<file path="src/rtl/mac_out_collector_pkg.sv">
// mac_out_collector_pkg -- shared constants for the MAC result collector.
//
// Carries the mac_const constants: `MAC_INT_WIDTH (MAC block C width),
// the default FIFO depth and the egress width bounds. This file is
// compiled first so the macro is visible to every later file.
// Optional feature macro used by this slice: MAC_OUT_SAT_EN.

`ifndef MAC_CONST_VH
`define MAC_CONST_VH
`define MAC_INT_WIDTH 32
`endif

package mac_out_collector_pkg;

    localparam int MAC_DEFAULT_DEPTH     = 4;
    localparam int MAC_DEFAULT_OUT_WIDTH = 16;
    localparam int MAC_MIN_OUT_WIDTH     = 1;
    localparam int MAC_MAX_OUT_WIDTH     = `MAC_INT_WIDTH;

endpackage

</file>
<file path="src/rtl/mac_out_collector_chk.sv">
// mac_out_collector_chk -- protocol checker for mac_out_collector.
//
// Ports: clk, rst (active-low), capture (word written to FIFO this cycle),
// level (FIFO occupancy), mac_c (raw MAC result), word (narrowed word).
// Honours MAC_OUT_SAT_EN for the narrowing rule.

module mac_out_collector_chk #(
    parameter int  DEPTH     = 4,
    parameter int  OUT_WIDTH = 16,
    localparam int LW        = $clog2(DEPTH) + 1
) (
    input logic                      clk,
    input logic                      rst,
    input logic                      capture,
    input logic [LW-1:0]             level,
    input logic [`MAC_INT_WIDTH-1:0] mac_c,
    input logic [OUT_WIDTH-1:0]      word
);

    logic over_s;

    assign over_s = ((mac_c >> OUT_WIDTH) != '0);

    // The credit check must make a capture into a full FIFO impossible.
    a_no_overflow: assert property (@(posedge clk) disable iff (!rst)
        !(capture && (level == LW'(DEPTH))));

`ifdef MAC_OUT_SAT_EN
    a_narrow: assert property (@(posedge clk) disable iff (!rst)
        capture |-> (word == (over_s ? {OUT_WIDTH{1'b1}} : mac_c[OUT_WIDTH-1:0])));
`else
    a_narrow: assert property (@(posedge clk) disable iff (!rst)
        capture |-> (word == mac_c[OUT_WIDTH-1:0]));
    c_truncated: cover property (@(posedge clk) disable iff (!rst)
        capture && over_s);
`endif

endmodule

</file>
<file path="src/rtl/mac_result_fifo.sv">
// mac_result_fifo -- result FIFO for the MAC output collector.
//
// Ports:
//   clk, rst           clock, asynchronous active-low reset
//   flush              synchronous clear; wins over push and pop
//   push, push_data    write one word (caller guarantees not full)
//   pop                remove head (ignored while empty)
//   head_valid         FIFO holds at least one word
//   head_data          head word, 0 while empty
//   level              occupancy, 0..DEPTH

module mac_result_fifo
    import mac_out_collector_pkg::*;
#(
    parameter int  DEPTH     = MAC_DEFAULT_DEPTH,
    parameter int  OUT_WIDTH = MAC_DEFAULT_OUT_WIDTH,
    localparam int PW        = $clog2(DEPTH),
    localparam int LW        = PW + 1
) (
    input  logic                 clk,
    input  logic                 rst,
    input  logic                 flush,
    input  logic                 push,
    input  logic [OUT_WIDTH-1:0] push_data,
    input  logic                 pop,
    output logic                 head_valid,
    output logic [OUT_WIDTH-1:0] head_data,
    output logic [LW-1:0]        level
);

    logic [OUT_WIDTH-1:0] mem_q [DEPTH];
    logic [PW-1:0]        wr_ptr_q, wr_ptr_d;
    logic [PW-1:0]        rd_ptr_q, rd_ptr_d;
    logic [LW-1:0]        level_q, level_d;
    logic                 do_push_s, do_pop_s;

    function automatic logic [PW-1:0] ptr_next(input logic [PW-1:0] p);
        if (p == PW'(DEPTH - 1)) begin
            return '0;
        end else begin
            return p + PW'(1);
        end
    endfunction

    // Qualify push/pop: flush wins, and pop needs a word to remove.
    always_comb begin
        do_push_s = push & ~flush;
        do_pop_s  = pop & ~flush & (level_q != '0);
    end

    // Pointer and occupancy next-state.
    always_comb begin
        wr_ptr_d = wr_ptr_q;
        rd_ptr_d = rd_ptr_q;
        level_d  = level_q;
        if (flush) begin
            wr_ptr_d = '0;
            rd_ptr_d = '0;
            level_d  = '0;
        end else begin
            if (do_push_s) begin
                wr_ptr_d = ptr_next(wr_ptr_q);
            end else begin
                wr_ptr_d = wr_ptr_q;
            end
            if (do_pop_s) begin
                rd_ptr_d = ptr_next(rd_ptr_q);
            end else begin
                rd_ptr_d = rd_ptr_q;
            end
            case ({do_push_s, do_pop_s})
                2'b10:   level_d = level_q + LW'(1);
                2'b01:   level_d = level_q - LW'(1);
                default: level_d = level_q;
            endcase
        end
    end

    // Pointer and occupancy registers.
    always_ff @(posedge clk or negedge rst) begin
        if (!rst) begin
            wr_ptr_q <= '0;
            rd_ptr_q <= '0;
            level_q  <= '0;
        end else begin
            wr_ptr_q <= wr_ptr_d;
            rd_ptr_q <= rd_ptr_d;
            level_q  <= level_d;
        end
    end

    // Storage; contents only matter while counted in level_q.
    always_ff @(posedge clk) begin
        if (do_push_s) begin
            mem_q[wr_ptr_q] <= push_data;
        end
    end

    // Head is masked while empty so stale words never leak out.
    assign head_valid = (level_q != '0);
    assign head_data  = head_valid ? mem_q[rd_ptr_q] : '0;
    assign level      = level_q;

endmodule

</file>
<file path="src/rtl/mac_out_collector.sv">
// mac_out_collector -- collects MAC results into a credit-checked FIFO.
//
// An accepted issue sets a one-bit in-flight flag; the MAC result on mac_c
// is captured one cycle later. issue_ready only grants when the FIFO has a
// slot for every result already buffered or in flight, so the FIFO can
// never overflow.
//
// Ports:
//   clk, rst              clock, asynchronous active-low reset
//   issue_valid/ready     issue handshake; mac_en = issue_valid & issue_ready
//   mac_c                 MAC block C output (`MAC_INT_WIDTH bits, unsigned)
//   flush                 synchronous clear of FIFO, in-flight state, ovf
//   out_valid/ready/data  egress handshake, OUT_WIDTH-bit head word
//   ovf                   sticky saturation flag
//   level                 FIFO occupancy
// Config: define MAC_OUT_SAT_EN to saturate wide results (and flag ovf);
// otherwise results are truncated and ovf is 0.

module mac_out_collector
    import mac_out_collector_pkg::*;
#(
    parameter int  DEPTH     = MAC_DEFAULT_DEPTH,
    parameter int  OUT_WIDTH = MAC_DEFAULT_OUT_WIDTH,
    localparam int LW        = $clog2(DEPTH) + 1,
    localparam int CW        = LW + 1
) (
    input  logic                      clk,
    input  logic                      rst,
    input  logic                      issue_valid,
    output logic                      issue_ready,
    output logic                      mac_en,
    input  logic [`MAC_INT_WIDTH-1:0] mac_c,
    input  logic                      flush,
    output logic                      out_valid,
    input  logic                      out_ready,
    output logic [OUT_WIDTH-1:0]      out_data,
    output logic                      ovf,
    output logic [LW-1:0]             level
);

    logic                 run_q, run_d;
    logic                 inflight_q, inflight_d;
    logic                 issue_fire_s, capture_s, pop_s;
    logic [CW-1:0]        credit_s;
    logic [OUT_WIDTH-1:0] word_s;

    // Credit check: grant only when buffered + in-flight leaves a free slot.
    // run_q keeps issue_ready low until the first edge after reset release.
    always_comb begin
        credit_s     = {1'b0, level} + {{LW{1'b0}}, inflight_q};
        issue_ready  = run_q & ~flush & (credit_s < CW'(DEPTH));
        issue_fire_s = issue_valid & issue_ready;
        capture_s    = inflight_q & ~flush;
        pop_s        = out_valid & out_ready;
    end

    assign mac_en = issue_fire_s;

    // In-flight and run next-state; flush drops any pending result.
    always_comb begin
        run_d = 1'b1;
        if (flush) begin
            inflight_d = 1'b0;
        end else begin
            inflight_d = issue_fire_s;
        end
    end

    // Control registers.
    always_ff @(posedge clk or negedge rst) begin
        if (!rst) begin
            run_q      <= 1'b0;
            inflight_q <= 1'b0;
        end else begin
            run_q      <= run_d;
            inflight_q <= inflight_d;
        end
    end

`ifdef MAC_OUT_SAT_EN
    logic over_s;
    logic ovf_q, ovf_d;

    // Saturating narrow: any bit above the egress width forces all-ones.
    always_comb begin
        over_s = ((mac_c >> OUT_WIDTH) != '0);
        if (over_s) begin
            word_s = {OUT_WIDTH{1'b1}};
        end else begin
            word_s = mac_c[OUT_WIDTH-1:0];
        end
    end

    // Sticky saturation flag, cleared only by flush or reset.
    always_comb begin
        if (flush) begin
            ovf_d = 1'b0;
        end else begin
            ovf_d = ovf_q | (capture_s & over_s);
        end
    end

    // Saturation flag register.
    always_ff @(posedge clk or negedge rst) begin
        if (!rst) begin
            ovf_q <= 1'b0;
        end else begin
            ovf_q <= ovf_d;
        end
    end

    assign ovf = ovf_q;
`else
    // Truncating narrow: keep the low egress bits, never flag.
    always_comb begin
        word_s = mac_c[OUT_WIDTH-1:0];
    end

    assign ovf = 1'b0;
`endif

    mac_result_fifo #(
        .DEPTH     (DEPTH),
        .OUT_WIDTH (OUT_WIDTH)
    ) u_fifo (
        .clk        (clk),
        .rst        (rst),
        .flush      (flush),
        .push       (capture_s),
        .push_data  (word_s),
        .pop        (pop_s),
        .head_valid (out_valid),
        .head_data  (out_data),
        .level      (level)
    );

    mac_out_collector_chk #(
        .DEPTH     (DEPTH),
        .OUT_WIDTH (OUT_WIDTH)
    ) u_chk (
        .clk     (clk),
        .rst     (rst),
        .capture (capture_s),
        .level   (level),
        .mac_c   (mac_c),
        .word    (word_s)
    );

endmodule

</file>
<file path="config.mk">
export PLATFORM = ihp-sg13g2
export DESIGN_NAME = mac_out_collector
export DESIGN_NICKNAME = d
export VERILOG_FILES = /design/src/rtl/mac_out_collector_pkg.sv /design/src/rtl/mac_out_collector_chk.sv /design/src/rtl/mac_result_fifo.sv /design/src/rtl/mac_out_collector.sv
export SDC_FILE = /design/constraint.sdc
export NUM_CORES = 1
export LEC_CHECK = 0
export ABC_AREA = 1
export ABC_CLOCK_PERIOD_IN_PS = 850
export BUFFER_PORTS_ARGS = -buffer_cell sg13g2_buf_2
export CAP_MARGIN = 20
export CORE_MARGIN = 20
export CORE_UTILIZATION = 50
export DETAILED_ROUTE_END_ITERATION = 8
export PLACE_DENSITY = 0.79
export SLEW_MARGIN = 20
export SYNTH_ARGS = -nofsm -noshare
export SYNTH_HDL_FRONTEND = slang
export SYNTH_SLANG_ARGS = --single-unit
</file>
<file path="constraint.sdc">
create_clock -name clk -period 0.85 [get_ports clk]
set_clock_uncertainty 0.05 [all_clocks]
set_input_delay 0.17 -clock clk [delete_from_list [all_inputs] [get_ports clk]]
set_output_delay 0.17 -clock clk [all_outputs]
set_load 0.1 [all_outputs]
</file>
==> reports/metrics.yaml, run 1 <==
via_count: 3474
numCtsBuffers: 17
metal2_usage_pct: 22.4
whs_ns: -0.0168
synth_cell_types: 19
wl_metal4_um: 1080
stdcell_count: 604
fin_crit_sh_pct: 167
p_clk_share_pct: 20.6
worst-path-stages: 6
path_buf_inv: 3
worstReg2RegStart: "u_fifo.level[1]"
place_area_sq_mm: 0.00863
grt_busiest_layer: "Metal2"
cp.required_ns: 0.63
switching_power_mw: 3.07
critPathSlowestCell: "dfrbpq_2"
crit_path_start_kind: "register"
synth_seq_area_share_pct: 55.8
grt_max_degree: 17
cp.arrival_ns: 1.20
clk_pin_slew_ns: 0.03
finalInstanceArea_sq_mm: 0.00979
p_per_area_mw_per_mm2: 1190
power_frac_comb_pct: 32.6
outcome: "complete, but fails checks"
synthTopCellsByArea: "dfrbpq_1 (56%), o21ai_1 (12%), nand2_1 (8.0%), a21oi_1 (5.1%), nand2b_1 (4.7%)"
wl_per_cell_um: 24.0
grt_pass1_vias: 3525
detail-route-antenna-nets: 0
critPathMaxStageDelay_ns: 0.21
hpwl_um: 8950
final_hold_viol_count: 1
start_util_pct: 51.8
period_minus_slack_ns: 1.42
core_sq_mm: 0.0124
reg2reg_to: "u_fifo.level[2]"
rsz0062_at_grt: "yes"
syn_inst: 411
path_cells: "inv_4, buf_2, nand2b_1, nand3_1, a21oi_2, buf_16"
rows: 29
diodes: 0
die_y_um: 153
holdBufCountCts: 1
grtUsagemetal4_pct: 0.273
drive_gt1_share_pct: 28.3
critPathLaunch: "u_fifo.rd_ptr_q[0]"
boundaryPins: 60
taps: 0
slew_violations: 0
htreeDepth: 4
globalRoutemetal3Util_pct: 12.0
multi_input_area_sq_mm: 0.00247
grt_antenna_before_repair: 0
yosysMostFrequentCell: "o21ai_1"
p_seq_share_pct: 46.7
crit_fanout: 6
max_slew_margin_pct: 91.8
grt_pass1_wl_um: 22500
violations: "negative hold slack, max-fanout violations, negative setup slack"
path_class: "register to primary output"
syn_area_sq_mm: 0.00640
clockBufferDepth: 2
tritoncts: "done"
switching_share_pct: 26.5
clk_latency_ns: 0.33
grt.overflow.total: 0
regToRegSetupSlack_ns: -0.32
drt-metal2-wl_um: 7780
ys.flop_type: "dfrbpq_1"
ys_ff_latch: 73
reg2reg_depth: 12
fmaxAchievable_ghz: 0.705
crit_family: "buffers and inverters"
synth_top_area_share_pct: 55.8
die_x_um: 153
worst_pin_slew_ns: 0.205
setup_viol: 92
finalWorstSetupSlack_ns: -0.568
maxCapViolCount: 0
nFillCells: 433
total_power_mw: 11.6
clock-sinks: 73
holdCritPathClass: "primary input to register"
end_kind: "primary output"
place_inst: 560
root_buffer: "buf_4"
synthToLayoutAreaGrowth_pct: 52.8
gp_congestion: 0.493
cp-endpoint: "out_data[5]"
leakagePower_nw: 273
synth.top_cells.by_count: "o21ai_1 (85), dfrbpq_1 (73), nand2_1 (71), inv_1 (43), a21oi_1 (36)"
viasPerCell: 5.75
vdd_drop_max_v: 0.0159
intPower_mw: 8.53
port_buffers: 42
drt-initial-drc-count: 261
seq_area_sq_mm: 0.00359
totalWireLength_um: 14500
dr_wl_metal3_um: 5570
post-synth-top-area-cell: "dfrbpq_1"
yosys_warnings: 1
final_nets: 636
drt-pass1-iter-count: 4
drc: 0
dieArea_sq_mm: 0.0235
drv_fanout: 1
track_usage_pct: 8.33
synth_area_per_cell_sq_um: 15.6
## layout make-up
class | count | share of cell area [%]
timing repair buffer | 133 | 26.3
sequential | 73 | 36.6
inverter | 43 | 2.58
multi-input combinational | 265 | 25.2
tie | 66 | 4.89
clock inverter | 7 | 0.389
clock buffer | 17 | 4.00
## worst min-delay path by stage
| stage | from | to | cells past startpoint |
|---|---|---|---|
| floorplan | flush | u_fifo.rd_ptr_q[0] | 1 |
| global placement | u_fifo.mem_q[1][13] | u_fifo.mem_q[1][13] | 2 |
| detailed placement | u_fifo.mem_q[0][7] | u_fifo.mem_q[0][7] | 2 |
| CTS | issue_valid | inflight_q | 2 |
| global route | issue_valid | inflight_q | 2 |
| finish | issue_valid | inflight_q | 2 |
## power by group through the flow
stage	registers [mW]	clock network, mW	logic [mW]
after global placement	5.42	0	3.18
after detailed placement	5.44	0	3.23
after global routing	5.45	2.57	3.98
after floorplan	5.47	0	1.70
after CTS	5.41	2.42	3.55
final	5.43	2.39	3.79
## registers in the layout, indices dropped and copies added (netlist names)
signal / count
u_fifo.level: 3
u_fifo.mem_q: 64
u_fifo.rd_ptr_q: 2
u_fifo.wr_ptr_q: 2
inflight_q: 1
run_q: 1
## metal layers
layer / up-vias / part of all wire (%)
Metal5: - / 0.25
Metal4: 5 / 7.5
Metal3: 148 / 38
Metal2: 1610 / 54
Metal1: 1711 / -
## metrics by stage
step | util [%] | setup slack (ns) | hold slack, ns | setup TNS (ns)
6_report | 79.2 | -0.568 | -0.0168 | -19.65
5_1_grt | 79.2 | -0.643 | -0.0396 | -26.23
4_1_cts | 77.5 | -0.532 | -0.0269 | -16.55
3_5_place_dp | 69.8 | -0.223 | 0.228 | -12.29
3_3_place_gp | 69.8 | -0.184 | 0.224 | -9.79
2_1_floorplan | - | -0.573 | 0.179 | -12.03
## cells in the final DEF, fill, tap and decap left out
master | netlist | final
inv_2 | 0 | 4
nor2_2 | 1 | 5
nor3_2 | 0 | 1
tielo | 1 | 1
dfrbpq_2 | 0 | 5
nand2b_1 | 33 | 33
a21oi_1 | 36 | 9
nand4_1 | 1 | 1
buf_2 | 6 | 35
nand2_1 | 71 | 63
buf_4 | 13 | 12
tiehi | 1 | 65
and2_2 | 0 | 1
dlygate4sd3_1 | 0 | 1
dfrbpq_1 | 73 | 68
a21oi_2 | 0 | 27
buf_16 | 0 | 27
nand3_1 | 26 | 26
buf_8 | 0 | 42
buf_1 | 9 | 33
inv_1 | 43 | 44
nand2_2 | 2 | 10
nor2_1 | 6 | 2
inv_4 | 0 | 2
nor2b_1 | 2 | 2
o21ai_1 | 85 | 85
## kinds of logic after synthesis
family | count (synthesis) | share of synthesized area (%)
flops | 73 | 55.8
compound gates | 121 | 17.1
buf+inv | 71 | 8.47
other cells | 2 | 0.227
simple gates | 144 | 18.3
## repair_timing
action,in CTS,in global routing
resized for setup,61,28
setup endpoints to repair,89,93
setup buffers,15,10
hold endpoints to repair,2,1
pin swaps,22,19
No activity file was read; power rests on OpenSTA's default activity.
==> run 2: changes to the inputs <==
--- a/config.mk
+++ b/config.mk
@@ -10,9 +10,9 @@
 export BUFFER_PORTS_ARGS = -buffer_cell sg13g2_buf_2
 export CAP_MARGIN = 20
 export CORE_MARGIN = 20
-export CORE_UTILIZATION = 50
+export CORE_UTILIZATION = 45
 export DETAILED_ROUTE_END_ITERATION = 8
-export PLACE_DENSITY = 0.79
+export PLACE_DENSITY = 0.73
 export SLEW_MARGIN = 20
 export SYNTH_ARGS = -nofsm -noshare
 export SYNTH_HDL_FRONTEND = slang
==> run 2 against run 1 <==
  * Register-to-register slack worse by 0.10 ns
  * Hold slack got worse by 0.0047 ns
  * Sequential share of layout area decreased by 1.4 points
  * Critical endpoint is now out_data[1]
  * Largest power group unchanged
  * Total power increased by 2.5%
  * The run still ends with negative hold slack, max-fanout violations, negative setup slack unresolved
  * Non-clock buffer count increased by 18
  * Die area rose by 8.2%
  * Critical path type unchanged
  * Global-route usage decreased by 1.1 points
  * Design area increased by 4.1%
  * Count of clock-buffer cells in the layout grew 8
==> reports/metrics.yaml, run 2 (synthesized netlist as in run 1, its figures left out) <==
outcome: "complete, but fails checks"
violations: "negative hold slack, max-fanout violations, negative setup slack"
post-route-util_pct: 75.5  # -3.7 points
final_nets: 654  # +2.8%
clk_latency_ns: 0.34  # about the same
fin_crit_sh_pct: 159  # -7.9 points
largest-register: "u_fifo.mem_q"
switching_share_pct: 25.8  # -0.67 points
viasPerCell: 5.45  # -5.3%
critPathMaxStageDelay_ns: 0.20  # about the same
htreeDepth: 4  # unchanged
final_hold_viol_count: 1  # unchanged
clockBufferDepth: 2  # unchanged
clock-sinks: 73  # unchanged
switching_power_mw: 3.07  # -0.16%
regToRegSetupSlack_ns: -0.42  # -0.10 ns
taps: 0  # unchanged
p_clk_share_pct: 21.1  # +0.5 points
place_inst: 563  # +0.54%
grt.overflow.total: 0  # unchanged
rsz0062_at_grt: "yes"
worst_pin_slew_ns: 0.195  # -0.00927 ns
wl_per_cell_um: 21.5  # -10%
via_count: 3432  # -1.2%
reg2reg_to: "u_fifo.level[0]"
drt-pass1-iter-count: 4  # unchanged
critPathLaunch: "u_fifo.level[1]"
dieArea_sq_mm: 0.0254  # +8.2%
p_seq_share_pct: 45.5  # -1.2 points
max_slew_margin_pct: 92.2  # +0.37 points
cp.arrival_ns: 1.13  # -0.07 ns
grt_pass1_wl_um: 21300  # -5.1%
drv_fanout: 1  # unchanged
track_usage_pct: 7.25  # -1.1 points
die_x_um: 159  # +4.0%
slew_violations: 0  # unchanged
path_cells: "nor2_2, buf_1, nand2_2, inv_4, buf_8, a21oi_2, buf_16"
final_cell_mix: "o21ai_1 (85), dfrbpq_1 (67), tiehi (65), nand2_1 (58), buf_8 (51)"
clk_pin_slew_ns: 0.03  # about the same
maxCapViolCount: 0  # unchanged
power_frac_comb_pct: 33.4  # +0.8 points
grt_max_degree: 17  # unchanged
tritoncts: "done"
dr_wl_metal3_um: 5310  # -4.8%
total_power_mw: 11.9  # +2.5%
drc: 0  # unchanged
gp_congestion: 0.505  # +2.4%
worstReg2RegStart: "u_fifo.level[1]"
port_buffers: 42  # unchanged
setup_viol: 92  # unchanged
place_area_sq_mm: 0.00861  # -0.25%
numCtsBuffers: 17  # unchanged
boundaryPins: 60  # unchanged
vdd_drop_max_v: 0.0144  # -9.3%
whs_ns: -0.0215  # -0.00467 ns
crit_path_start_kind: "register"
reg2reg_depth: 9  # -3
dp_slack_ns: -0.212  # +0.0105 ns
fmaxAchievable_ghz: 0.740  # +5.0%
finalInstanceArea_sq_mm: 0.0102  # +4.1%
grt_antenna_before_repair: 0  # unchanged
die_y_um: 159  # +4.0%
p_per_area_mw_per_mm2: 1170  # -1.6%
drt-metal2-wl_um: 7520  # -3.3%
nFillCells: 505  # +17%
hpwl_um: 9050  # +1.0%
root_buffer: "buf_4"
totalWireLength_um: 13500  # -6.5%
synthToLayoutAreaGrowth_pct: 59.2
cp-endpoint: "out_data[1]"
intPower_mw: 8.82  # +3.4%
grt_pass1_vias: 3410  # -3.3%
finalWorstSetupSlack_ns: -0.501  # +0.0672 ns
layout_commonest_cell: "o21ai_1"
largest_register_ffs: 64  # unchanged
core_sq_mm: 0.0135  # +9.2%
wl_metal4_um: 710  # -35%
drive_gt1_share_pct: 29.5  # +1.2 points
cp.required_ns: 0.63  # about the same
period_minus_slack_ns: 1.35  # -0.0672 ns
holdCritPathClass: "primary input to register"
end_kind: "primary output"
drt-initial-drc-count: 193  # -26%
path_class: "register to primary output"
tns_ns: -18.16  # +1.49 ns
leakagePower_nw: 324  # +19%
critPathSlowestCell: "dfrbpq_2"
rows: 30  # +3.4%
stdcell_count: 630  # +4.3%
detail-route-antenna-nets: 0  # unchanged
crit_fanout: 5  # -1
start_util_pct: 47.4  # -4.4 points
diodes: 0  # unchanged
==> run 2: cell count changes in the layout (fill, tap and decap cells not counted), moves of 2 or more <==
cell and change:
dlygate4sd3_1 +2, buf_4 -3, buf_1 +15, inv_2 -3, buf_8 +9, inv_4 +3, nand2_1 -5, nand2_2 +5
buf_2 +2
==> run 2: layer usage <==
metal	GRT usage, %	vias to the layer above	part of all wire [%]
Metal1	-	1763	-
Metal2	19.4	1547	56
Metal3	10.5	122	39
Metal5	0	-	0
Metal4	0.142	0	5.2
==> run 2: power by group through the flow <==
stage,Clock [mW],Combinational (mW),Sequential (mW)
final,2.52,3.97,5.41
after global routing,2.70,4.17,5.43
after CTS,2.56,3.77,5.40
after detailed placement,0,3.25,5.43
after global placement,0,3.21,5.41
after floorplan,0,1.70,5.47
==> run 2: cell type report <==
type | count | area (sq um) | share of cell area, %
timing repair buffer | 151 | 2890 | 28.3
inverter | 43 | 263 | 2.58
clock buffer | 25 | 450 | 4.41
clock inverter | 7 | 38.1 | 0.374
tie | 66 | 479 | 4.70
multi-input combinational | 265 | 2490 | 24.4
sequential | 73 | 3590 | 35.2
==> run 2: how the worst min path moves through the flow <==
stage                           to                 from  depth (start not counted)
6_report                inflight_q          issue_valid                          2
3_3_place_gp    u_fifo.mem_q[0][5]   u_fifo.mem_q[0][5]                          2
4_1_cts                 inflight_q          issue_valid                          2
5_1_grt                 inflight_q          issue_valid                          2
3_5_place_dp   u_fifo.mem_q[1][15]  u_fifo.mem_q[1][15]                          2
2_1_floorplan   u_fifo.rd_ptr_q[0]                flush                          1
==> run 2: repair_timing <==
item                                    4_1_cts  5_1_grt
pin swaps                                    35       16
endpoints found under the hold margin         2        4
endpoints found under the setup margin       92       93
resized for setup                            81       48
hold buffers                                  1        2
setup buffers                                29       15
==> run 2: worst max-delay path: cells and delay by family (launching register included) <==
kind            cells  cell delay [ns]
compound gates      1             0.05
buf+inv             4             0.38
simple gates        2             0.17
flops               1             0.20
==> run 3: changes to the inputs <==
--- a/config.mk
+++ b/config.mk
@@ -16,4 +16,5 @@
 export SLEW_MARGIN = 20
 export SYNTH_ARGS = -nofsm -noshare
 export SYNTH_HDL_FRONTEND = slang
+export SYNTH_HIERARCHICAL = 1
 export SYNTH_SLANG_ARGS = --single-unit
==> run 3 against run 2 <==
  * The run still ends with negative hold slack, max-fanout violations, negative setup slack unresolved
  * Sequential power hardly changed
  * Global-route usage is 0.35 points lower
  * Utilization increased by 0.52 points
  * Sequential share of layout area down 0.28 points
  * Combinational power increased by 99%
  * Total power increased by 33%
  * Via count is 1.6% lower
  * Count of clock-buffer cells in the layout unchanged
  * Critical path depth stayed put
  * Clock power is 2% higher
  * Design area is 0.69% higher
  * Non-clock buffer count fell by 20
  * Largest cell class unchanged
==> reports/metrics.yaml, run 3 <==
setup_viol: 92  # unchanged
root_buffer: "buf_4"
synthToLayoutAreaGrowth_pct: 59.8
gp_congestion: 0.510  # +1.1%
final_cell_mix: "o21ai_1 (84), dfrbpq_1 (69), tiehi (65), nand2_1 (64), inv_1 (47)"
critPathSlowestCell: "dfrbpq_2"
seq_area_sq_mm: 0.00358  # -0.10%
synth_seq_area_share_pct: 55.7  # -0.14 points
period_minus_slack_ns: 1.40  # +0.0511 ns
path_buf_inv: 4  # unchanged
crit_top_cell: "a21oi_2"
finalWorstSetupSlack_ns: -0.552  # -0.0511 ns
drt-metal2-wl_um: 7990  # +6.2%
yosys_warnings: 4  # +3
numCtsBuffers: 17  # unchanged
synth.top_cells.by_count: "o21ai_1 (84), dfrbpq_1 (73), nand2_1 (73), inv_1 (47), a21oi_1 (38)"
start_util_pct: 47.6  # +0.12 points
maxCapViolCount: 0  # unchanged
drt-initial-drc-count: 252  # +31%
finalInstanceArea_sq_mm: 0.0103  # +0.69%
clk_pin_slew_ns: 0.03  # about the same
totalWireLength_um: 14500  # +7.1%
dr_wl_metal3_um: 5610  # +5.7%
grt_max_degree: 17  # unchanged
syn_area_sq_mm: 0.00642  # +0.25%
multi_input_area_sq_mm: 0.00251  # +0.87%
crit_fanout: 4  # -1
synth_mux_area_share_pct: 0  # unchanged
yosysMostFrequentCell: "o21ai_1"
synth_compound_area_share_pct: 17.2  # +0.098 points
diodes: 0  # unchanged
via_count: 3377  # -1.6%
hpwl_um: 9500  # +5.0%
end_kind: "primary output"
wl_per_cell_um: 23.5  # +9.2%
boundaryPins: 60  # unchanged
port_buffers: 42  # unchanged
worst_pin_slew_ns: 0.190  # -0.00556 ns
largest_register_ffs: 64  # unchanged
fin_crit_sh_pct: 165  # +6.0 points
rows: 30  # unchanged
path_cells: "inv_4, buf_8, buf_1, a21oi_2, o21ai_1, a21oi_2, buf_16"
crit_path_start_kind: "register"
syn_inst: 420  # +2.2%
holdCritPathClass: "primary input to register"
dieArea_sq_mm: 0.0254  # +0.19%
cp.required_ns: 0.63  # about the same
largest-register: "u_fifo/mem_q"
rsz0062_at_grt: "yes"
fmaxAchievable_ghz: 0.713  # -3.6%
whs_ns: -0.0198  # +0.00174 ns
final_nets: 642  # -1.8%
ys_ff_latch: 73  # unchanged
viasPerCell: 5.46  # +0.31%
drt-pass1-iter-count: 4  # unchanged
cp.arrival_ns: 1.18  # +0.05 ns
total_power_mw: 15.8  # +33%
synth_comb_area_leader: "simple AND/OR/NAND/NOR gates"
clk_latency_ns: 0.33  # about the same
vdd_drop_max_v: 0.0268  # +85%
outcome: "complete, but fails checks"
crit_family: "buffers and inverters"
place_area_sq_mm: 0.00875  # +1.6%
clockBufferDepth: 2  # unchanged
taps: 0  # unchanged
layout_commonest_cell: "o21ai_1"
grt_pass1_vias: 3214  # -5.7%
drive_gt1_share_pct: 29.0  # -0.56 points
synth_xor_area_share_pct: 0.226  # +0.23 points
track_usage_pct: 6.90  # -0.35 points
die_y_um: 159  # about the same
final_hold_viol_count: 1  # unchanged
synth_area_per_cell_sq_um: 15.3  # -1.9%
grt_pass1_wl_um: 20100  # -5.7%
nFillCells: 514  # +1.8%
core_sq_mm: 0.0135  # unchanged
die_x_um: 159  # about the same
detail-route-antenna-nets: 0  # unchanged
grt.overflow.total: 0  # unchanged
slew_violations: 0  # unchanged
post-synth-top-area-cell: "dfrbpq_1"
synthSimpleGateAreaFrac_pct: 18.7  # +0.41 points
clock-sinks: 73  # unchanged
violations: "negative hold slack, max-fanout violations, negative setup slack"
critPathMaxStageDelay_ns: 0.21  # about the same
path_class: "register to primary output"
wl_metal4_um: 901  # +27%
ys.flop_type: "dfrbpq_1"
post-route-util_pct: 76.0  # +0.52 points
synth_cell_types: 22  # +3
synth_top_area_share_pct: 55.7  # -0.14 points
drc: 0  # unchanged
synthTopCellsByArea: "dfrbpq_1 (56%), o21ai_1 (12%), nand2_1 (8.3%), a21oi_1 (5.4%), nand2b_1 (4.7%)"
p_per_area_mw_per_mm2: 1540  # +32%
drv_fanout: 1  # unchanged
htreeDepth: 4  # unchanged
max_slew_margin_pct: 92.4  # +0.22 points
tritoncts: "done"
grt_antenna_before_repair: 0  # unchanged
leakagePower_nw: 318  # -1.6%
run 3: cells by family after synthesis:
kind of cell           after synthesis
AND/OR/NAND/NOR                    145
AO/OA/AOI/OAI                      122
buffers and inverters               76
flip-flops                          73
other                                3
XOR/XNOR                             1
run 3: final cells by class:
| type | count | area share, % |
|---|---|---|
| Clock buffer | 25 | 4.38 |
| Multi-Input combinational cell | 268 | 24.5 |
| Tie cell | 66 | 4.67 |
| Clock inverter | 7 | 0.371 |
| Timing Repair Buffer | 131 | 28.3 |
| Inverter | 48 | 2.90 |
| Sequential cell | 73 | 34.9 |
run 3: worst register-to-register path, delay by kind of cell (launching register included):
family | cells | stage delay (ns)
compound gates | 2 | 0.24
simple gates | 6 | 0.43
flops | 1 | 0.20
buf+inv | 2 | 0.13
run 3: where the power goes:
group | switching [mW] | internal (mW)
clock network | 1.01 | 1.55
registers | 0.168 | 5.23
logic | 3.98 | 3.92
total | 5.15 | 10.7
run 3: final timing paths:
path | start | end | slack [ns] | cells after the start
setup reg to reg | u_fifo/level[2] | u_fifo/level[1] | -0.34 | 10
setup / recovery | u_fifo/rd_ptr_q[0] | out_data[10] | -0.55 | 7
hold reg to reg | u_fifo/mem_q[2][15] | u_fifo/mem_q[2][15] | 0.24 | 2
max in group asynchronous | rst | u_fifo/level[2] | 0.55 | 2
hold / removal | issue_valid | inflight_q | -0.02 | 2
min in group asynchronous | rst | u_fifo/wr_ptr_q[0] | 0.04 | 1
run 3: timing repair:
| item | 4_1_cts | 5_1_grt |
|---|---|---|
| gates cloned | 0 | 0 |
| setup buffers | 10 | 6 |
| setup endpoints to repair | 92 | 93 |
| gates resized for setup | 62 | 45 |
| endpoints found under the hold margin | 1 | 1 |
| pin swaps | 30 | 14 |
run 3: stage by stage:
stage / TNS [ns] / std cells / worst slack (ns)
finish: -27.64 / 618 / -0.552
global route: -33.30 / 618 / -0.641
CTS: -21.92 / 613 / -0.522
detailed placement: -19.37 / 571 / -0.263
global placement: -15.78 / 571 / -0.251
floorplan: -17.63 / 483 / -0.608
run 3: per-layer routing:
| metal | vias up | share of wire, % | global-route usage [%] |
|---|---|---|---|
| Metal1 | 1743 | - | - |
| Metal2 | 1509 | 55 | 17.9 |
| Metal3 | 125 | 39 | 10.6 |
| Metal4 | 0 | 6.2 | 0.0178 |
| Metal5 | - | 0 | 0 |
